This run uses the ASAP7 PDK with modified .lib files. The gates' delay, capacitance and power values were changed, so the results differ from those of the original ASAP7. The other PDK files (.lef, .gds, wire RC) are unchanged.

===== config.mk =====
export PLATFORM = asap7
export DESIGN_NAME = mul_div_unit
export DESIGN_NICKNAME = d
export VERILOG_FILES = /design/src/rtl/mdu_pkg.sv /design/src/rtl/mdu_iter_core.sv /design/src/rtl/mul_div_unit.sv
export SDC_FILE = /design/constraint.sdc
export NUM_CORES = 1
export LEC_CHECK = 0
export BC_NLDM_LIB_FILES = /design/modified/asap7sc7p5t_AO_RVT_FF_nldm_211120.lib /design/modified/asap7sc7p5t_INVBUF_RVT_FF_nldm_220122.lib /design/modified/asap7sc7p5t_OA_RVT_FF_nldm_211120.lib /design/modified/asap7sc7p5t_SIMPLE_RVT_FF_nldm_211120.lib /design/modified/asap7sc7p5t_SEQ_RVT_FF_nldm_220123.lib
export BUFFER_PORTS_ARGS = -buffer_cell BUFx2_ASAP7_75t_R
export CORE_MARGIN = 1
export CORE_UTILIZATION = 25
export CORNER = BC
export CTS_BUF_LIST = BUFx8_ASAP7_75t_R
export CTS_CLUSTER_DIAMETER = 8
export CTS_CLUSTER_SIZE = 40
export DETAILED_ROUTE_END_ITERATION = 12
export MAX_ROUTING_LAYER = M5
export PLACE_DENSITY = 0.4
export REMOVE_ABC_BUFFERS = 1
export SLEW_MARGIN = 10
export SYNTH_ARGS = -nofsm -noshare
export SYNTH_HDL_FRONTEND = slang
export SYNTH_SLANG_ARGS = --single-unit

===== constraint.sdc =====
# times in ps, capacitances in fF
create_clock -name clk -period 1650 [get_ports clk]
set_input_delay 165 -clock clk [delete_from_list [all_inputs] [get_ports clk]]
set_output_delay 165 -clock clk [all_outputs]
set_load 5 [all_outputs]

===== src/rtl/mdu_pkg.sv =====
// Shared types and constants for the iterative signed multiply/divide unit.
package mdu_pkg;
   localparam int WIDTH = 16;
   localparam int ITER  = 16;
   localparam int CNT_W = 5;

   typedef enum logic [1:0] {IDLE, CALC, FIX, DONE} mdu_state_t;
   typedef enum logic {MDU_MUL, MDU_DIV} mdu_op_t;

   // Magnitude of a two's-complement value; -32768 maps to unsigned 32768.
   function automatic logic [WIDTH-1:0] mag(input logic [WIDTH-1:0] v);
      return v[WIDTH-1] ? -v : v;
   endfunction
endpackage


===== src/rtl/mdu_iter_core.sv =====
// One combinational step of unsigned shift-add multiply or restoring divide.
module mdu_iter_core
   import mdu_pkg::*;
(
   input  mdu_op_t            op,
   input  logic [2*WIDTH-1:0] acc,
   input  logic [WIDTH-1:0]   b_mag,
   output logic [2*WIDTH-1:0] acc_next,
   output logic               q_bit
);
   logic [WIDTH:0]   mul_sum;
   logic [WIDTH:0]   rem_trial;
   logic [WIDTH+1:0] diff;

   always_comb begin
      mul_sum   = {1'b0, acc[2*WIDTH-1:WIDTH]} + (acc[0] ? {1'b0, b_mag} : '0);
      // Divide: upper half is the partial remainder, lower half shifts dividend out and quotient in.
      rem_trial = acc[2*WIDTH-1:WIDTH-1];
      diff      = {1'b0, rem_trial} - {2'b00, b_mag};
      q_bit     = 1'b0;
      acc_next  = {mul_sum, acc[WIDTH-1:1]};
      if (op == MDU_DIV) begin
         q_bit    = ~diff[WIDTH+1];
         acc_next = {(q_bit ? diff[WIDTH-1:0] : rem_trial[WIDTH-1:0]), acc[WIDTH-2:0], q_bit};
      end
   end
endmodule


===== src/rtl/mul_div_unit.sv =====
// Iterative 16-bit signed multiply/divide feeding the register file write port.
module mul_div_unit
   import mdu_pkg::*;
(
   input  logic                 clk,
   input  logic                 rst,
   input  logic                 halt_sys,
   input  logic                 start,
   input  logic                 op,
   input  logic [3:0]           dest_addr,
   input  logic [WIDTH-1:0]     opa,
   input  logic [WIDTH-1:0]     opb,
   output logic                 busy,
   output logic                 write_en,
   output logic                 R0_en,
   output logic [3:0]           write_address,
   output logic [2*WIDTH-1:0]   write_data,
   output logic                 div_zero
);
   mdu_state_t         state_reg, state_next;
   logic [CNT_W-1:0]   cnt_reg, cnt_next;
   mdu_op_t            op_reg, op_next;
   logic [3:0]         dest_reg, dest_next;
   logic [WIDTH-1:0]   b_mag_reg, b_mag_next;
   logic [2*WIDTH-1:0] acc_reg, acc_next;
   logic               neg_q_reg, neg_q_next;
   logic               neg_r_reg, neg_r_next;
   logic               b_zero_reg, b_zero_next;
   logic               we_reg, we_next;
   logic               r0_reg, r0_next;
   logic [3:0]         waddr_reg, waddr_next;
   logic [2*WIDTH-1:0] wdata_reg, wdata_next;
   logic               dz_reg, dz_next;

   logic [2*WIDTH-1:0] core_acc;
   logic               core_q;
   logic [WIDTH-1:0]   q_fix, r_fix;
   logic [2*WIDTH-1:0] prod_fix;

   mdu_iter_core u_core (
      .op       (op_reg),
      .acc      (acc_reg),
      .b_mag    (b_mag_reg),
      .acc_next (core_acc),
      .q_bit    (core_q)
   );

   always_comb begin
      state_next  = state_reg;
      cnt_next    = cnt_reg;
      op_next     = op_reg;
      dest_next   = dest_reg;
      b_mag_next  = b_mag_reg;
      acc_next    = acc_reg;
      neg_q_next  = neg_q_reg;
      neg_r_next  = neg_r_reg;
      b_zero_next = b_zero_reg;
      we_next     = we_reg;
      r0_next     = r0_reg;
      waddr_next  = waddr_reg;
      wdata_next  = wdata_reg;
      dz_next     = dz_reg;
      prod_fix    = neg_q_reg ? -acc_reg : acc_reg;
      // A zero divisor leaves the dividend magnitude as remainder; only the quotient is forced.
      q_fix       = b_zero_reg ? '1 : (neg_q_reg ? -acc_reg[WIDTH-1:0] : acc_reg[WIDTH-1:0]);
      r_fix       = neg_r_reg ? -acc_reg[2*WIDTH-1:WIDTH] : acc_reg[2*WIDTH-1:WIDTH];

      case (state_reg)
         IDLE: begin
            if (start) begin
               op_next     = mdu_op_t'(op);
               dest_next   = dest_addr;
               b_mag_next  = mag(opb);
               acc_next    = {{WIDTH{1'b0}}, mag(opa)};
               neg_q_next  = opa[WIDTH-1] ^ opb[WIDTH-1];
               neg_r_next  = opa[WIDTH-1];
               b_zero_next = (opb == '0);
               cnt_next    = '0;
               state_next  = CALC;
            end
         end
         CALC: begin
            acc_next = core_acc;
            cnt_next = cnt_reg + 1'b1;
            if (cnt_reg == CNT_W'(ITER - 1))
               state_next = FIX;
         end
         FIX: begin
            wdata_next = (op_reg == MDU_MUL) ? prod_fix : {r_fix, q_fix};
            waddr_next = dest_reg;
            we_next    = 1'b1;
            r0_next    = 1'b1;
            dz_next    = (op_reg == MDU_DIV) && b_zero_reg;
            state_next = DONE;
         end
         DONE: begin
            we_next    = 1'b0;
            r0_next    = 1'b0;
            state_next = IDLE;
         end
         default: state_next = IDLE;
      endcase
   end

   // A halted edge holds everything, which also keeps write_en up until the register file can take it.
   always_ff @(posedge clk) begin
      if (rst) begin
         state_reg  <= IDLE;
         cnt_reg    <= '0;
         op_reg     <= MDU_MUL;
         dest_reg   <= '0;
         b_mag_reg  <= '0;
         acc_reg    <= '0;
         neg_q_reg  <= 1'b0;
         neg_r_reg  <= 1'b0;
         b_zero_reg <= 1'b0;
         we_reg     <= 1'b0;
         r0_reg     <= 1'b0;
         waddr_reg  <= '0;
         wdata_reg  <= '0;
         dz_reg     <= 1'b0;
      end else if (!halt_sys) begin
         state_reg  <= state_next;
         cnt_reg    <= cnt_next;
         op_reg     <= op_next;
         dest_reg   <= dest_next;
         b_mag_reg  <= b_mag_next;
         acc_reg    <= acc_next;
         neg_q_reg  <= neg_q_next;
         neg_r_reg  <= neg_r_next;
         b_zero_reg <= b_zero_next;
         we_reg     <= we_next;
         r0_reg     <= r0_next;
         waddr_reg  <= waddr_next;
         wdata_reg  <= wdata_next;
         dz_reg     <= dz_next;
      end
   end

   assign busy          = (state_reg != IDLE);
   assign write_en      = we_reg;
   assign R0_en         = r0_reg;
   assign write_address = waddr_reg;
   assign write_data    = wdata_reg;
   assign div_zero      = dz_reg;
endmodule


===== asap7_excerpts/config.mk =====
# From asap7/config.mk (excerpt)
# The design's config.mk overrides what is set with ?=.
export DONT_USE_CELLS          = *x1p*_ASAP7* *xp*_ASAP7*
export DONT_USE_CELLS          += SDF* ICG*
export MIN_ROUTING_LAYER       ?= M2
export MIN_CLK_ROUTING_LAYER   ?= M4
export MAX_ROUTING_LAYER       ?= M7

===== asap7_excerpts/tech.lef =====
# From asap7/lef/asap7_tech_1x_201209.lef (excerpt)
LAYER M2
  TYPE ROUTING ;
  DIRECTION HORIZONTAL ;
  WIDTH 0.018 ;
  PITCH 0.045 0.036 ;
END M2
LAYER M3
  TYPE ROUTING ;
  DIRECTION VERTICAL ;
  PITCH 0.036 ;
  WIDTH 0.018 ;
END M3
LAYER M4
  TYPE ROUTING ;
  DIRECTION HORIZONTAL ;
  PITCH 0.048 ;
  WIDTH 0.024 ;
END M4
LAYER M5
  TYPE ROUTING ;
  DIRECTION VERTICAL ;
  PITCH 0.048 ;
  WIDTH 0.024 ;
END M5
LAYER M6
  TYPE ROUTING ;
  DIRECTION HORIZONTAL ;
  PITCH 0.064 ;
  WIDTH 0.032 ;
END M6
LAYER M7
  TYPE ROUTING ;
  DIRECTION VERTICAL ;
  PITCH 0.064 ;
  WIDTH 0.032 ;
  TYPE ROUTING ;
  DIRECTION VERTICAL ;
END M7
# From asap7/lef/asap7sc7p5t_28_R_1x_220121a.lef (excerpt)
SITE asap7sc7p5t
  CLASS CORE ;
  SIZE 0.054 BY 0.270 ;
END asap7sc7p5t

===== asap7_excerpts/setRC.tcl =====
# From asap7/setRC.tcl (excerpt)
# kohm/um and fF/um, for estimates until the routed wires are extracted.
set_layer_rc -layer M2 -resistance 4.62311E-02 -capacitance 1.84542E-01
set_layer_rc -layer M3 -resistance 3.63251E-02 -capacitance 1.53955E-01
set_layer_rc -layer M4 -resistance 2.03083E-02 -capacitance 1.89434E-01
set_layer_rc -layer M5 -resistance 1.93005E-02 -capacitance 1.71593E-01
set_layer_rc -layer M6 -resistance 1.18619E-02 -capacitance 1.76146E-01
set_layer_rc -layer M7 -resistance 1.25311E-02 -capacitance 1.47030E-01
set_wire_rc -signal -resistance 3.23151E-02 -capacitance 1.73323E-01
set_wire_rc -clock -resistance 5.13971E-02 -capacitance 1.44549E-01

===== asap7_excerpts/modified/cells.lib =====
/* Modified .lib (not the original ASAP7 values) */
/* An excerpt, not the whole library; the values are the modified ones that the flow read. Cells:
   for some kinds of gate, the type with the most instances after synthesis of the first run. It
   also covers part of the worst setup path after layout of the first run. Delay tables are given
   for some arcs of that path, cut to the rows and columns near its slews and loads. Of an arc's
   conditions, only those that set its delay on the path are kept. The other tables are samples, cut
   to their first index points. Units and nominal conditions, the same in each file, are given once.
   Everything else is left out. */
/* /design/modified/asap7sc7p5t_AO_RVT_FF_nldm_211120.lib (modified) */
library (asap7sc7p5t_AO_RVT_FF_nldm_211120) {
  delay_model : table_lookup;
  capacitive_load_unit (1,ff);
  leakage_power_unit : "1pW";
  time_unit : "1ps";
  voltage_unit : "1V";
  nom_voltage : 0.77;
  lu_table_template (delay_template_7x7_x1) {
    variable_1 : input_net_transition;
    variable_2 : total_output_net_capacitance;
  }
  power_lut_template (power_template_7x7_x1) {
    variable_1 : input_transition_time;
    variable_2 : total_output_net_capacitance;
  }
  cell (AO21x1_ASAP7_75t_R) {
    area : 0.08748;
    leakage_power () {
      value : 166.491;
    }
    pin (Y) {
      direction : output;
      function : "(A1 * A2) + (B)";
      internal_power () {
        related_pin : "B";
        when : "(!A1 * !A2)";
        rise_power (power_template_7x7_x1) {
          index_1 ("5, 10");
          index_2 ("0.72, 1.44, 2.88");
          values ( \
            "0.115844, 0.121293, 0.12602", \
            "0.110281, 0.114766, 0.119658" \
          );
        }
      }
    }
    pin (A1) {
      direction : input;
      capacitance : 0.75641;
      rise_capacitance : 0.75641;
      fall_capacitance : 0.746148;
    }
    pin (A2) {
      direction : input;
      capacitance : 0.773691;
      rise_capacitance : 0.773691;
      fall_capacitance : 0.773481;
    }
    pin (B) {
      direction : input;
      capacitance : 0.774045;
      rise_capacitance : 0.764718;
      fall_capacitance : 0.774045;
    }
  }
  cell (AOI22x1_ASAP7_75t_R) {
    area : 0.1458;
    pin (Y) {
      direction : output;
      function : "(!A1 * !B1) + (!A1 * !B2) + (!A2 * !B1) + (!A2 * !B2)";
      timing () {
        related_pin : "B1";
        timing_sense : negative_unate;
        timing_type : combinational;
        when : "(!A1 * !A2 * B2)";
        cell_fall (delay_template_7x7_x1) {
          index_1 ("20, 40, 80");
          index_2 ("1.44, 2.88, 5.76");
          values ( \
            "20.0707, 25.5934, 36.0503", \
            "24.297, 30.8597, 42.4227", \
            "30.225, 38.1371, 52.1032" \
          );
        }
      }
    }
    pin (A1) {
      direction : input;
      capacitance : 1.46267;
      rise_capacitance : 1.46267;
      fall_capacitance : 1.44194;
    }
    pin (A2) {
      direction : input;
      capacitance : 1.62865;
      rise_capacitance : 1.62865;
      fall_capacitance : 1.62813;
    }
    pin (B1) {
      direction : input;
      capacitance : 1.34589;
      rise_capacitance : 1.345;
      fall_capacitance : 1.34589;
    }
    pin (B2) {
      direction : input;
      capacitance : 1.52324;
      rise_capacitance : 1.50542;
      fall_capacitance : 1.52324;
    }
  }
}
/* /design/modified/asap7sc7p5t_INVBUF_RVT_FF_nldm_220122.lib (modified) */
library (asap7sc7p5t_INVBUF_RVT_FF_nldm_211120) {
  lu_table_template (delay_template_7x7_x1) {
    variable_1 : input_net_transition;
    variable_2 : total_output_net_capacitance;
  }
  cell (BUFx2_ASAP7_75t_R) {
    area : 0.0729;
    leakage_power () {
      value : 120.9;
    }
    pin (Y) {
      direction : output;
      function : "A";
    }
    pin (A) {
      direction : input;
      capacitance : 0.83094;
      rise_capacitance : 0.83094;
      fall_capacitance : 0.830457;
    }
  }
  cell (BUFx3_ASAP7_75t_R) {
    area : 0.08748;
    pin (Y) {
      direction : output;
      function : "A";
      timing () {
        related_pin : "A";
        timing_sense : positive_unate;
        timing_type : combinational;
        cell_fall (delay_template_7x7_x1) {
          index_1 ("10, 20, 40");
          index_2 ("46.08, 92.16");
          values ( \
            "85.8363, 147.23", \
            "91.1204, 152.539", \
            "99.6857, 161.038" \
          );
        }
      }
    }
    pin (A) {
      direction : input;
      capacitance : 0.998659;
      rise_capacitance : 0.998447;
      fall_capacitance : 0.998659;
    }
  }
  cell (INVx1_ASAP7_75t_R) {
    area : 0.04374;
    leakage_power () {
      value : 56.0999;
    }
    pin (Y) {
      direction : output;
      function : "!A";
      timing () {
        related_pin : "A";
        timing_sense : negative_unate;
        timing_type : combinational;
        cell_rise (delay_template_7x7_x1) {
          index_1 ("10, 20");
          index_2 ("1.44, 2.88, 5.76, 11.52");
          values ( \
            "10.6146, 15.2317, 24.4272, 42.6761", \
            "13.9811, 19.4499, 28.6503, 46.8412" \
          );
        }
      }
    }
    pin (A) {
      direction : input;
      capacitance : 0.642693;
      rise_capacitance : 0.642657;
      fall_capacitance : 0.642693;
    }
  }
}
/* /design/modified/asap7sc7p5t_OA_RVT_FF_nldm_211120.lib (modified) */
library (asap7sc7p5t_OA_RVT_FF_nldm_211120) {
  lu_table_template (delay_template_7x7_x1) {
    variable_1 : input_net_transition;
    variable_2 : total_output_net_capacitance;
  }
  cell (OA211x2_ASAP7_75t_R) {
    area : 0.11664;
    leakage_power () {
      value : 159.311;
    }
    pin (Y) {
      direction : output;
      function : "(A1 * B * C) + (A2 * B * C)";
    }
    pin (A1) {
      direction : input;
      capacitance : 0.573636;
      rise_capacitance : 0.568837;
      fall_capacitance : 0.573636;
    }
    pin (A2) {
      direction : input;
      capacitance : 0.604644;
      rise_capacitance : 0.604271;
      fall_capacitance : 0.604644;
    }
    pin (B) {
      direction : input;
      capacitance : 0.463238;
      rise_capacitance : 0.463238;
      fall_capacitance : 0.456108;
    }
    pin (C) {
      direction : input;
      capacitance : 0.474097;
      rise_capacitance : 0.474097;
      fall_capacitance : 0.465491;
    }
  }
  cell (OA21x2_ASAP7_75t_R) {
    area : 0.10206;
    pin (Y) {
      direction : output;
      function : "(A1 * B) + (A2 * B)";
      timing () {
        related_pin : "A2";
        timing_sense : positive_unate;
        timing_type : combinational;
        cell_fall (delay_template_7x7_x1) {
          index_1 ("10, 20, 40");
          index_2 ("1.44, 2.88");
          values ( \
            "29.2606, 33.155", \
            "34.0605, 37.9738", \
            "41.5653, 45.6416" \
          );
        }
      }
    }
    pin (A1) {
      direction : input;
      capacitance : 0.655458;
      rise_capacitance : 0.646727;
      fall_capacitance : 0.655458;
    }
    pin (A2) {
      direction : input;
      capacitance : 0.687399;
      rise_capacitance : 0.687399;
      fall_capacitance : 0.687326;
    }
    pin (B) {
      direction : input;
      capacitance : 0.6745;
      rise_capacitance : 0.6745;
      fall_capacitance : 0.667007;
    }
  }
}
/* /design/modified/asap7sc7p5t_SIMPLE_RVT_FF_nldm_211120.lib (modified) */
library (asap7sc7p5t_SIMPLE_RVT_FF_nldm_250407) {
  lu_table_template (delay_template_7x7) {
    variable_1 : input_net_transition;
    variable_2 : total_output_net_capacitance;
  }
  power_lut_template (power_template_7x7) {
    variable_1 : input_transition_time;
    variable_2 : total_output_net_capacitance;
  }
  cell (AND2x2_ASAP7_75t_R) {
    area : 0.08748;
    cell_leakage_power : 119.72;
    leakage_power () {
      value : 119.72;
    }
    pin (Y) {
      direction : output;
      function : "(A * B)";
      timing () {
        related_pin : "A";
        timing_sense : positive_unate;
        timing_type : combinational;
        cell_rise (delay_template_7x7) {
          index_1 ("5, 10, 20");
          index_2 ("1.44, 2.88, 5.76");
          values ( \
            "21.4033, 25.0682, 31.3901", \
            "22.8319, 26.4933, 32.8069", \
            "25.3815, 29.0623, 35.3946" \
          );
        }
      }
    }
    pin (A) {
      direction : input;
      capacitance : 0.650356;
      rise_capacitance : 0.650356;
      fall_capacitance : 0.637371;
    }
    pin (B) {
      direction : input;
      capacitance : 0.663563;
      rise_capacitance : 0.66256;
      fall_capacitance : 0.663563;
    }
  }
  cell (FAx1_ASAP7_75t_R) {
    area : 0.20412;
    pin (CON) {
      direction : output;
      function : "(!A * !B) + (!A * !CI) + (!B * !CI)";
      timing () {
        related_pin : "B";
        timing_sense : negative_unate;
        timing_type : combinational;
        when : "(A * !CI)";
        cell_fall (delay_template_7x7) {
          index_1 ("20, 40, 80");
          index_2 ("2.88, 5.76");
          values ( \
            "31.3854, 45.7261", \
            "38.6831, 53.2383", \
            "49.2213, 67.3072" \
          );
        }
      }
    }
    pin (SN) {
      direction : output;
      function : "(A * B * !CI) + (A * !B * CI) + (!A * B * CI) + (!A * !B * !CI)";
    }
    pin (A) {
      direction : input;
      capacitance : 2.6767;
      rise_capacitance : 2.6767;
      fall_capacitance : 2.67423;
    }
    pin (B) {
      direction : input;
      capacitance : 2.93699;
      rise_capacitance : 2.93271;
      fall_capacitance : 2.93699;
    }
    pin (CI) {
      direction : input;
      capacitance : 2.16319;
      rise_capacitance : 2.16024;
      fall_capacitance : 2.16319;
    }
  }
  cell (MAJx2_ASAP7_75t_R) {
    area : 0.13122;
    cell_leakage_power : 235.642;
    leakage_power () {
      value : 235.642;
    }
    pin (Y) {
      direction : output;
      function : "(A * B) + (A * C) + (B * C)";
    }
    pin (A) {
      direction : input;
      capacitance : 0.864717;
      rise_capacitance : 0.864717;
      fall_capacitance : 0.864316;
    }
    pin (B) {
      direction : input;
      capacitance : 1.63842;
      rise_capacitance : 1.62394;
      fall_capacitance : 1.63842;
    }
    pin (C) {
      direction : input;
      capacitance : 1.41095;
      rise_capacitance : 1.40761;
      fall_capacitance : 1.41095;
    }
  }
  cell (NAND2x1_ASAP7_75t_R) {
    area : 0.08748;
    cell_leakage_power : 103.692;
    leakage_power () {
      value : 103.692;
    }
    pin (Y) {
      direction : output;
      function : "(!A) + (!B)";
      timing () {
        related_pin : "A";
        timing_sense : negative_unate;
        timing_type : combinational;
        cell_rise (delay_template_7x7) {
          index_1 ("5, 10, 20");
          index_2 ("0.72, 1.44");
          values ( \
            "7.21209, 9.0742", \
            "8.7364, 10.6096", \
            "11.4337, 13.6625" \
          );
        }
      }
    }
    pin (A) {
      direction : input;
      capacitance : 1.23004;
      rise_capacitance : 1.23004;
      fall_capacitance : 1.19165;
    }
    pin (B) {
      direction : input;
      capacitance : 1.23183;
      rise_capacitance : 1.22999;
      fall_capacitance : 1.23183;
    }
  }
  cell (NOR2x1_ASAP7_75t_R) {
    area : 0.08748;
    cell_leakage_power : 55.0475;
    leakage_power () {
      value : 55.0475;
    }
    pin (Y) {
      direction : output;
      function : "(!A * !B)";
      timing () {
        related_pin : "A";
        timing_sense : negative_unate;
        timing_type : combinational;
        cell_rise (delay_template_7x7) {
          index_1 ("5, 10");
          index_2 ("0.72, 1.44");
          values ( \
            "6.93307, 8.86336", \
            "8.1784, 10.1703" \
          );
        }
      }
    }
    pin (A) {
      direction : input;
      capacitance : 1.41627;
      rise_capacitance : 1.36858;
      fall_capacitance : 1.41627;
    }
    pin (B) {
      direction : input;
      capacitance : 1.43545;
      rise_capacitance : 1.43545;
      fall_capacitance : 1.4329;
    }
  }
  cell (OR3x1_ASAP7_75t_R) {
    area : 0.08748;
    cell_leakage_power : 69.1664;
    leakage_power () {
      value : 69.1664;
    }
    pin (Y) {
      direction : output;
      function : "(A) + (B) + (C)";
      timing () {
        related_pin : "A";
        timing_sense : positive_unate;
        timing_type : combinational;
        cell_fall (delay_template_7x7) {
          index_1 ("80, 160, 320");
          index_2 ("0.72, 1.44");
          values ( \
            "40.4502, 43.7353", \
            "52.7094, 56.2457", \
            "72.4133, 76.214" \
          );
        }
      }
    }
    pin (A) {
      direction : input;
      capacitance : 0.712528;
      rise_capacitance : 0.712528;
      fall_capacitance : 0.711189;
    }
    pin (B) {
      direction : input;
      capacitance : 0.668374;
      rise_capacitance : 0.655591;
      fall_capacitance : 0.668374;
    }
    pin (C) {
      direction : input;
      capacitance : 0.704432;
      rise_capacitance : 0.690148;
      fall_capacitance : 0.704432;
    }
  }
  cell (XNOR2x2_ASAP7_75t_R) {
    area : 0.16038;
    cell_leakage_power : 203.762;
    leakage_power () {
      value : 203.762;
    }
    pin (Y) {
      direction : output;
      function : "(A * B) + (!A * !B)";
      internal_power () {
        related_pin : "B";
        rise_power (power_template_7x7) {
          index_1 ("5, 10");
          index_2 ("1.44, 2.88");
          values ( \
            "0.832819, 0.845962", \
            "0.824863, 0.83722" \
          );
        }
      }
    }
    pin (A) {
      direction : input;
      capacitance : 1.20129;
      rise_capacitance : 1.19417;
      fall_capacitance : 1.20129;
    }
    pin (B) {
      direction : input;
      capacitance : 1.12592;
      rise_capacitance : 1.12592;
      fall_capacitance : 1.01922;
    }
  }
  cell (XOR2x2_ASAP7_75t_R) {
    area : 0.16038;
    pin (Y) {
      direction : output;
      function : "(A * !B) + (!A * B)";
      timing () {
        related_pin : "B";
        timing_sense : non_unate;
        timing_type : combinational;
        cell_rise (delay_template_7x7) {
          index_1 ("10, 20, 40");
          index_2 ("1.44, 2.88");
          values ( \
            "24.6303, 27.1773", \
            "27.5017, 30.0464", \
            "31.7977, 34.331" \
          );
        }
      }
    }
    pin (A) {
      direction : input;
      capacitance : 1.10537;
      rise_capacitance : 1.01978;
      fall_capacitance : 1.10537;
    }
    pin (B) {
      direction : input;
      capacitance : 1.20073;
      rise_capacitance : 1.20073;
      fall_capacitance : 1.19347;
    }
  }
}
/* /design/modified/asap7sc7p5t_SEQ_RVT_FF_nldm_220123.lib (modified) */
library (asap7sc7p5t_SEQ_RVT_FF_nldm_220123) {
  lu_table_template (delay_template_7x7) {
    variable_1 : input_net_transition;
    variable_2 : total_output_net_capacitance;
  }
  power_lut_template (passive_power_template_7x1) {
    variable_1 : input_transition_time;
  }
  cell (DFFHQNx1_ASAP7_75t_R) {
    area : 0.2916;
    leakage_power () {
      value : 277.284;
    }
    pin (QN) {
      direction : output;
      function : "IQN";
    }
    pin (CLK) {
      direction : input;
      capacitance : 0.689053;
      rise_capacitance : 0.683033;
      fall_capacitance : 0.689053;
      internal_power () {
        when : "(!D * !QN)";
        fall_power (passive_power_template_7x1) {
          index_1 ("5, 10");
          values ( \
            "0.430663, 0.427187" \
          );
        }
      }
    }
    pin (D) {
      direction : input;
      capacitance : 0.820182;
      rise_capacitance : 0.820182;
      fall_capacitance : 0.817418;
    }
    ff (IQN,IQNN) {
      clocked_on : "CLK";
      next_state : "!D";
    }
  }
  cell (DFFHQNx2_ASAP7_75t_R) {
    area : 0.30618;
    pin (QN) {
      direction : output;
      function : "IQN";
      timing () {
        related_pin : "CLK";
        timing_sense : non_unate;
        timing_type : rising_edge;
        cell_fall (delay_template_7x7) {
          index_1 ("20, 40");
          index_2 ("1.44, 2.88, 5.76");
          values ( \
            "80.4222, 87.8529, 99.7251", \
            "87.6206, 95.0453, 106.91" \
          );
        }
      }
    }
    pin (CLK) {
      direction : input;
      capacitance : 0.688986;
      rise_capacitance : 0.682988;
      fall_capacitance : 0.688986;
    }
    pin (D) {
      direction : input;
      capacitance : 0.82045;
      rise_capacitance : 0.82045;
      fall_capacitance : 0.81765;
    }
    ff (IQN,IQNN) {
      clocked_on : "CLK";
      next_state : "!D";
    }
  }
}

The following results are with the modified .lib, not the original.
Use of the excerpt's cells after synthesis of the first run
{ "synth_cell_usage": {"columns": ["cell_type", "n", "area_um2"], "rows": [
  ["DFFHQNx1", 101, 29.452],
  ["XNOR2x2", 95, 15.236],
  ["AO21x1", 93, 8.136],
  ["INVx1", 92, 4.024],
  ["AND2x2", 68, 5.949],
  ["BUFx2", 65, 4.738],
  ["NAND2x1", 64, 5.599],
  ["OA211x2", 62, 7.232],
  ["OA21x2", 45, 4.593],
  ["NOR2x1", 40, 3.499],
  ["OR3x1", 37, 3.237],
  ["MAJx2", 20, 2.624],
  ["XOR2x2", 18, 2.887],
  ["BUFx3", 5, 0.437],
  ["FAx1", 2, 0.408],
  ["AOI22x1", 1, 0.146],
  ["types not in the excerpt (28)", 189, 22.614],
  ["all cells", 997, 120.810]
]} }

Worst setup path after layout of the first run, arc by arc
Extracted parasitics: loads include the wires, and delays are computed at the effective capacitance, not at the whole load.
{ "layout_launch": {"path_type": "register -> register", "launch_clock_arrival_ps": 86.3} }
{ "layout_arcs": {"columns": ["cell_type", "pins", "edges", "input_wire_delay_ps", "in_slew_ps", "fanout", "output_load_fF", "arc_delay_ps"], "rows": [
  ["DFFHQNx2", "CLK -> QN", "rise -> fall", 0.0, 31.1, 1, 1.05, 82.4],
  ["BUFx3", "A -> Y", "fall -> fall", 0.1, 26.8, 43, 49.55, 82.0],
  ["OR3x1", "A -> Y", "fall -> fall", 15.8, 172.0, 1, 0.68, 54.0],
  ["INVx1", "A -> Y", "fall -> rise", 0.0, 14.0, 2, 3.65, 19.3],
  ["FAx1", "B -> CON", "rise -> fall", 0.2, 30.3, 4, 5.70, 49.0],
  ["OAI21x1", "B -> Y", "fall -> rise", 0.6, 81.8, 1, 0.70, 21.2],
  ["AO32x1", "B1 -> Y", "rise -> rise", 0.1, 51.5, 1, 0.69, 46.7],
  ["AO22x1", "A2 -> Y", "rise -> rise", 0.1, 19.7, 3, 3.78, 51.7],
  ["AO211x2", "A1 -> Y", "rise -> rise", 0.6, 50.7, 2, 2.78, 60.8],
  ["AOI22x1", "B1 -> Y", "rise -> fall", 0.3, 24.8, 2, 2.01, 23.3],
  ["OR3x1", "C -> Y", "fall -> fall", 0.2, 53.1, 2, 1.81, 36.5],
  ["OA21x2", "A2 -> Y", "fall -> fall", 0.1, 18.3, 2, 2.19, 35.2],
  ["XOR2x2", "B -> Y", "fall -> rise", 0.2, 16.3, 1, 0.76, 25.2],
  ["OA21x2", "A2 -> Y", "rise -> rise", 0.1, 6.8, 1, 0.61, 22.8],
  ["AO32x1", "B2 -> Y", "rise -> rise", 0.0, 15.1, 1, 0.86, 33.5]
]} }
{ "layout_capture": {"arrival_ps": 748.3, "required_time_ps": 1715.9, "setup_slack_ps": 967.6} }

The following results are with the modified .lib, not the original.
==> results of run 1 <==
==> Yosys cell counts (all sizes together) (4+ instances only) <==
master | number | area, sq um
AND2 | 68 | 5.95
AND3 | 27 | 2.36
AND4 | 12 | 1.22
AO21 | 93 | 8.14
AO22 | 5 | 0.656
AO221 | 22 | 3.22
AO32 | 6 | 0.700
AOI21 | 24 | 2.80
AOI211 | 9 | 1.57
BUF | 74 | 5.69
DFFHQN | 101 | 29.5
INV | 97 | 4.37
MAJ | 20 | 2.62
NAND2 | 64 | 5.60
NOR2 | 40 | 3.50
OA21 | 45 | 4.59
OA211 | 62 | 7.23
OA22 | 7 | 1.02
OA222 | 4 | 0.700
OAI21 | 11 | 1.28
OR2 | 27 | 2.36
OR3 | 37 | 3.24
OR4 | 9 | 0.919
XNOR2 | 95 | 15.2
XOR2 | 18 | 2.89
==> power by group through the flow <==
| stage | Combinational (mW) | Clock, mW | Sequential (mW) |
|---|---|---|---|
| after floorplan | 0.0568 | 0 | 0.0677 |
| after global placement | 0.0717 | 0 | 0.0663 |
| after detailed placement | 0.0717 | 0 | 0.0663 |
| after CTS | 0.0717 | 0.0709 | 0.0642 |
| after global routing | 0.0749 | 0.0737 | 0.0647 |
| final | 0.0712 | 0.0686 | 0.0641 |
==> how the worst max path moves through the flow <==
stage | start | to | slack, ps | cells after the start
detailed placement | acc_reg[0] | acc_reg[29] | 968 | 14
finish | acc_reg[0] | acc_reg[29] | 968 | 14
CTS | acc_reg[0] | acc_reg[29] | 961 | 14
global route | acc_reg[0] | acc_reg[29] | 944 | 14
global placement | acc_reg[0] | acc_reg[29] | 972 | 14
floorplan | acc_reg[0] | acc_reg[29] | 879 | 13
==> tightest hold or removal path: stages, from the launching register on <==
cell      delay, ps
DFFHQNx1         75
OR3x1            20
NAND3x1           8
==> per-stage QoR <==
step           total power [mW]  std cells  setup WS, ps  hold slack (ps)
6_report                  0.204       1189           968             77.6
5_1_grt                   0.213       1189           944             81.5
4_1_cts                   0.207       1189           961             77.9
3_5_place_dp              0.138       1173           968             74.3
3_3_place_gp              0.138       1173           972             73.7
2_1_floorplan             0.124        923           879             70.5
==> layout make-up <==
type,instances,area [sq um],share of cell area (%)
Multi-Input combinational cell,725,81.3,62.9
Sequential cell,101,29.5,22.8
Timing Repair Buffer,88,6.53,5.05
Tap cell,162,4.72,3.65
Inverter,97,4.39,3.39
Clock buffer,10,1.75,1.35
Clock inverter,6,1.09,0.846
==> layer usage <==
layer | vias to the layer above | wire length (microns) | track usage, %
M1 | 3483 | - | -
M2 | 4982 | 1450 | 16.4
M3 | 305 | 1500 | 12.8
M4 | 60 | 137 | 1.02
M5 | 0 | 70 | 1.77
M6 | 0 | 0 | -
M7 | - | 0 | -
==> cells by family (layout without fill, tap and decap cells) <==
kind of cell               after synthesis  count (layout)
AOI/OAI and AO/OA                      300             300
adders and majority gates               22              22
DFF                                    101             101
xor gates and xnor gates               113             113
buffers and inverters                  171             201
and+or+nand+nor                        290             290
==> flow_summary.yaml, run 1 <==
power_and_ir_drop:
  power.share.clock_pct: 33.6
  p_seq_share_pct: 31.5
  p_comb_share_pct: 34.9
  powerDensity_nw_per_um2: 1580
  ir_worst_vdd_mv: 0.811
  swShare_pct: 46.6
  internal_power_uw: 109
  switchingPower_uw: 95.1
  p_leak_nw: 138
sta:
  finalCritPeriodShare_pct: 41.4
  worst_slew_pin_slew_ps: 221
  period_needed_ps: 682
  setup_tns_ps: 0
  slew_headroom_pct: 30.8
  setup_viol: 0
  finClkSkew_ps: 6.33
  drv_slew: 0
  rsz0062_at_grt: "false"
  max_freq_ghz: 1.47
  hold_viol_final: 0
global_route:
  first_global_vias: 8063
  grt_pass1_wl_microns: 4750
  grt_max_degree: 57
  grtUsageTotal_pct: 8.58
  grt-ovfl-total: 0
cts:
  cts_buffer_depth: 2
  clkSinkCount: 101
  clockRootBuffer: "BUFx8"
  postCtsSetupBuffers: 0
  clock_latency_ps: 88
  cts_tree: "built"
  htree_num_levels: 3
  post_cts_resized: 0
  ctsHoldBuffers: 0
  numCtsBuffers: 9
  clkTransAtPathRegs_ps: 31
synth:
  yosys.area_share.simple_pct: 21.4
  synth-seq-cells: 101
  synthesis.area_sq_um: 121
  synthAdderAreaFrac_pct: 2.51
  synthArstFlopShare_pct: 0
  ys_types: 44
  postSynthCellCount: 997
  ys_seq_area_share_pct: 24.4
  synth_comb_area_leader: "compound AO/OA/AOI/OAI gates"
  synth_xor_area_share_pct: 15.0
  synth_compound_area_share_pct: 28.3
  syn_avg_cell_area_sq_um: 0.121
  yosysWarningCount: 1
  synth-main-ff-cell: "DFFHQNx1"
drt:
  antenna_left: 0
  wl_microns: 3150
  drc: 0
  post_drt_wl_per_cell_microns: 2.65
  viasPerCell: 7.43
  vias: 8830
  dr.pass1.iters: 4
  drtIter0Drc: 216
floorplan:
  die_y_microns: 24.0
  ios: 81
  start_util_pct: 25.2
  coreArea_sq_um: 479
  core.rowCount: 81
  die-area_sq_um: 575
  die_w_microns: 24.0
critical_path:
  cpLargestDelayFamily: "compound AO/OA/AOI/OAI gates"
  r2r_slack_ps: 968
  rr_startpoint: "acc_reg[0]"
  cp_slowest_cell: "DFFHQNx2"
  crit_chain: "BUFx3 -> OR3x1 -> INVx1 -> FAx1 -> OAI21x1 -> AO32x1 -> AO22x1 -> AO211x2 -> AOI22x1 -> OR3x1 -> OA21x2 -> XOR2x2 -> OA21x2 -> AO32x1"
  end_kind: "flop"
  critical_path_required_ps: 1716
  critPathBufInv: 2
  ff2ff_path_depth: 14
  slowest_delay_ps: 82
  critPathLaunchType: "flop"
  critPathKind: "reg2reg"
  path_max_fanout: 43
  worstPathArrival_ps: 748
  r2r-end: "acc_reg[29]"
cells_and_area:
  finalInstanceArea_sq_um: 129
  n_antenna_cell: 0
  final_common_cell: "DFFHQNx1"
  fin_nets: 1065
  syn_to_final_growth_pct: 7.00
  layout_common_cells: "DFFHQNx1, XNOR2x2, AO21x1"
  fill_cells: 2209
  final_util_pct: 27.0
  drive_gt1_share_pct: 45.5
hold_path:
  min-delay-start: "write_data[31]"
  hp-class: "reg2reg"
  min_delay_path_depth: 2
  worstHoldEndpoint: "write_data[31]"
run_status:
  status: "finished clean"
placed_design:
  routabilityCongestion: 0.581
  dp_hpwl_microns: 2250
  io_buffers: 80
  post_dp_cell_area_sq_um: 126
job:
  drv_cap: 0
Power figures use the tool's default switching activity.
==> run 2, diff against run 1 <==
- clock period: 1650 -> 660 ps (I/O delays scaled with it)
The following results are with the modified .lib, not the original.
==> run 2 against run 1 <==
  * Flip-flop and latch count stayed put
  * Largest cell class unchanged
  * Utilization is 0.25 points higher
  * Worst hold slack worse by 71 ps
  * Critical path type unchanged
  * Wire length is 0.48% lower
  * Clock skew is 0.44 ps lower
  * Largest power group unchanged
  * First-iteration DRC count is 11% lower
==> flow_summary.yaml, run 2 (synthesis gave the netlist of run 1 again) <==
cts:
  postCtsSetupBuffers: 0
  clock_latency_ps: 88
  cts_tree: "built"
  clkTransAtPathRegs_ps: 30
  clockRootBuffer: "BUFx8"
  numCtsBuffers: 9
  clkSinkCount: 101
  cts_buffer_depth: 2
  htree_num_levels: 3
floorplan:
  die_y_microns: 24.0
  ios: 81
  die-area_sq_um: 575
  die_w_microns: 24.0
  coreArea_sq_um: 479
  start_util_pct: 25.2
  core.rowCount: 81
power_and_ir_drop:
  ir_worst_vdd_mv: 1.78
  p_leak_nw: 140
  p_total_uw: 510
  powerDensity_nw_per_um2: 3910
job:
  drv_cap: 0
sta:
  period_needed_ps: 620
  finClkSkew_ps: 5.90
  worst_slew_pin_slew_ps: 225
  rsz0062_at_grt: "false"
  slew_headroom_pct: 29.8
  setup_viol: 0
  max_freq_ghz: 1.61
  finalCritPeriodShare_pct: 93.9
  drv_slew: 0
  hold_viol_final: 0
global_route:
  grt_pass1_wl_microns: 4730
  grtUsageTotal_pct: 8.59
  grt-ovfl-total: 0
  first_global_vias: 8086
  grt_max_degree: 57
placed_design:
  dp_cells: 1186
  routabilityCongestion: 0.585
  io_buffers: 80
  dp_hpwl_microns: 2260
cells_and_area:
  fill_cells: 2199
  syn_to_final_growth_pct: 7.98
  multiInputGateArea_sq_um: 81.3
  fin_nets: 1079
  final_cell_count_no_fill: 1203
  layout_common_cells: "DFFHQNx1, XNOR2x2, AO21x1"
  regArea_sq_um: 29.5
  drive_gt1_share_pct: 46.1
  n_antenna_cell: 0
  final_common_cell: "DFFHQNx1"
drt:
  viasPerCell: 7.39
  dr.pass1.iters: 3
  drtIter0Drc: 192
  vias: 8892
  post_drt_wl_per_cell_microns: 2.61
  antenna_left: 0
  drc: 0
  wl_microns: 3140
critical_path:
  critPathBufInv: 1
  critPathKind: "reg2reg"
  critPathLaunchType: "flop"
  rr_startpoint: "acc_reg[0]"
  cpLargestDelayFamily: "compound AO/OA/AOI/OAI gates"
  end_kind: "flop"
  r2r_slack_ps: 40
  startpoint: "acc_reg[0]"
  cp_slowest_cell: "DFFHQNx2"
  ff2ff_path_depth: 11
  critical_path_required_ps: 725
  slowest_delay_ps: 122
  path_max_fanout: 33
  worstPathArrival_ps: 685
  r2r-end: "acc_reg[31]"
  crit_chain: "BUFx3 -> OAI21x1 -> AO32x1 -> AO22x1 -> AO211x2 -> AOI22x1 -> OR3x1 -> OA21x2 -> OR4x1 -> NAND2x1 -> AND4x1"
hold_path:
  min_delay_path_depth: 3
  hp-class: "in2reg"
  worstHoldEndpoint: "b_mag_reg[14]"
  min-delay-start: "opb[14]"
run_status:
  status: "finished clean"
## run 2: changes by cell type in the layout (fill, tap and decap cells not counted)
cell	previous run	this run
INVx1	91	92
BUFx8	10	12
BUFx3	8	20
INVx5	4	1
CKINVDCx8	1	0
BUFx2	80	81
INVx8	1	2
BUFx6f	0	1
## run 2: metal layers
layer  routed length (microns)  vias up  track usage, %  part of all wire [%]
M1                           -     3511               -                     -
M2                        1460     5051            16.3                    47
M3                        1470      271            12.8                    47
M4                         121       59            1.08                   3.9
M5                          77        0            1.88                   2.5
M6                           0        0               -                     0
M7                           0        -               -                     0
## run 2: final cells by class
type                    instances  share of cell area (%)
inverters                      97                    3.36
multi-input cells             725                    62.3
clock buffers                  12                    1.61
repair buffers                102                    5.98
clock inverters                 4                   0.503
flip-flops and latches        101                    22.6
well taps                     162                    3.62
## run 2: worst min-delay path: stages
cell	delay [ps]
BUFx2	22
XNOR2x2	18
AOI21x1	11
## run 2: how the worst max path moves through the flow
stage / end / slack (ps) / cells after the start
detailed placement: acc_reg[29] / 46 / 11
floorplan: acc_reg[29] / -111 / 13
global placement: acc_reg[29] / 50 / 11
CTS: acc_reg[29] / 40 / 11
global route: acc_reg[31] / 22 / 11
finish: acc_reg[31] / 40 / 11
## run 2: report_power, final
part	internal [mW]	leakage, nW	switching (mW)
Sequential	0.142	30.6	0.0175
Clock	0.0586	3.18	0.114
Combinational	0.0785	107	0.100
Total	0.279	140	0.231
## run 2: timing repair
item | CTS | global route
endpoints found under the hold margin | 1 | 0
resized for setup | 0 | 0
hold buffers | 1 | 0
## run 2: per-stage QoR
step	area (sq um)	setup TNS, ps	utilization [%]	setup slack [ps]	hold slack, ps
2_1_floorplan	115	-790	-	-111	55.9
3_3_place_gp	128	0	26.6	49.9	77.1
3_5_place_dp	128	0	26.6	45.9	76.7
4_1_cts	130	0	27.2	39.7	0.481
5_1_grt	130	0	27.2	22.5	2.73
6_report	130	0	27.2	40.1	6.86
==> run 3, diff against run 2 <==
- CORE_ASPECT_RATIO: default -> 2
The following results are with the modified .lib, not the original.
==> run 3 against run 2 <==
  * Clock-buffer cell count fell by 2
  * Via count is 2.8% lower
  * Clock power fell by 5%
  * Wire length up 6.0%
  * Largest power group unchanged
==> flow_summary.yaml, run 3 (synthesis gave the netlist of run 1 again) <==
power_and_ir_drop:
  powerDensity_nw_per_um2: 3790
  p_leak_nw: 141
  power.share.clock_pct: 32.3
  internal_power_uw: 271
  ir_worst_vdd_mv: 1.56
  p_seq_share_pct: 31.6
  p_comb_share_pct: 36.1
  switchingPower_uw: 232
  swShare_pct: 46.1
cts:
  clockRootBuffer: "BUFx8"
  clock_latency_ps: 90
  numCtsBuffers: 9
  cts_buffer_depth: 2
  clkTransAtPathRegs_ps: 31
  cts_tree: "built"
  postCtsSetupBuffers: 0
  htree_num_levels: 3
  clkSinkCount: 101
floorplan:
  die-area_sq_um: 580
  die_w_microns: 17.5
  core.rowCount: 114
  die_y_microns: 33.1
  ios: 81
  coreArea_sq_um: 477
  start_util_pct: 25.3
global_route:
  first_global_vias: 8253
  grt_max_degree: 57
  grtUsageTotal_pct: 9.02
  grt-ovfl-total: 0
  grt_pass1_wl_microns: 4900
critical_path:
  rr_startpoint: "acc_reg[0]"
  path_max_fanout: 10
  r2r-end: "acc_reg[31]"
  critPathKind: "reg2reg"
  critical_path_required_ps: 727
  end_kind: "flop"
  critPathLaunchType: "flop"
  worstPathArrival_ps: 672
  r2r_slack_ps: 55
  ff2ff_path_depth: 13
placed_design:
  routabilityCongestion: 0.575
  io_buffers: 80
  dp_hpwl_microns: 2560
sta:
  worst_slew_pin_slew_ps: 237
  period_needed_ps: 605
  finClkSkew_ps: 8.06
  setup_viol: 0
  max_freq_ghz: 1.65
  holdWs_ps: 5.89
  drv_slew: 0
  hold_viol_final: 0
  slew_headroom_pct: 26.0
  rsz0062_at_grt: "false"
  finalCritPeriodShare_pct: 91.7
  setup_tns_ps: 0
job:
  drv_cap: 0
hold_path:
  min_delay_path_depth: 2
  worstHoldEndpoint: "dest_reg[0]"
  hp-class: "in2reg"
  min-delay-start: "dest_addr[0]"
cells_and_area:
  drive_gt1_share_pct: 46.4
  fin_nets: 1085
  final_common_cell: "DFFHQNx1"
  n_antenna_cell: 0
  syn_to_final_growth_pct: 9.85
  layout_common_cells: "DFFHQNx1, XNOR2x2, AO21x1"
drt:
  post_drt_wl_per_cell_microns: 2.61
  drc: 0
  drtIter0Drc: 150
  viasPerCell: 6.78
  antenna_left: 0
  dr.pass1.iters: 4
  vias: 8646
  wl_microns: 3320
run_status:
  status: "finished clean"
==> run 3: per-layer routing <==
layer	wire length, microns	part of all wire (%)	vias to the layer above	track usage, %
M1	-	-	3523	-
M2	1140	34	4845	12.6
M3	1990	60	237	17.3
M4	134	4.0	41	1.36
M5	59	1.8	0	1.55
M6	0	0	0	-
M7	0	0	-	-
==> run 3: repair_timing <==
action | 4_1_cts | 5_1_grt
resized for setup | 0 | 0
hold buffers | 2 | 0
hold endpoints to repair | 2 | 0
==> run 3: area by class of cell <==
type / instances / area, sq um
multi-input cells: 725 / 81.3
clock buffers: 10 / 1.75
inverters: 97 / 4.39
fillers: 2296 / 344
clock inverters: 6 / 0.773
well taps: 228 / 6.65
repair buffers: 108 / 8.37
flip-flops and latches: 101 / 29.5
==> run 3: power by group through the flow <==
stage / sequential [mW] / combinational, mW / clock, mW
3_3_place_gp: 0.164 / 0.183 / 0
3_5_place_dp: 0.164 / 0.183 / 0
2_1_floorplan: 0.169 / 0.142 / 0
4_1_cts: 0.159 / 0.183 / 0.168
6_report: 0.159 / 0.182 / 0.163
5_1_grt: 0.160 / 0.191 / 0.174
==> run 3: worst max-delay path by stage <==
stage | slack, ps | to | depth (start not counted) | start
after floorplan | -111 | acc_reg[29] | 13 | acc_reg[0]
after CTS | 51 | acc_reg[31] | 13 | acc_reg[0]
after global placement | 57 | acc_reg[29] | 13 | acc_reg[0]
final | 55 | acc_reg[31] | 13 | acc_reg[0]
after detailed placement | 56 | acc_reg[29] | 13 | acc_reg[0]
after global routing | 35 | acc_reg[31] | 13 | acc_reg[0]
==> run 3: worst max-delay path: stages, from the launching register on <==
cell      delay, ps
DFFHQNx2        122
OR3x1            41
INVx1            19
FAx1             48
OAI21x1          20
AO32x1           41
AO22x1           50
AO211x2          61
AOI22x1          24
OR3x1            37
OA21x2           37
OR4x1            37
NAND2x1          11
AND4x1           33
==> run 3: stage by stage <==
step	power, mW	setup WS, ps	area [sq um]	utilization (%)	instances
after floorplan	0.311	-111	115	-	923
after global placement	0.347	56.9	130	27.3	1257
after detailed placement	0.347	55.8	130	27.3	1257
after CTS	0.511	50.8	133	27.8	1275
after global routing	0.525	35.4	133	27.8	1275
final	0.503	54.5	133	27.8	1275
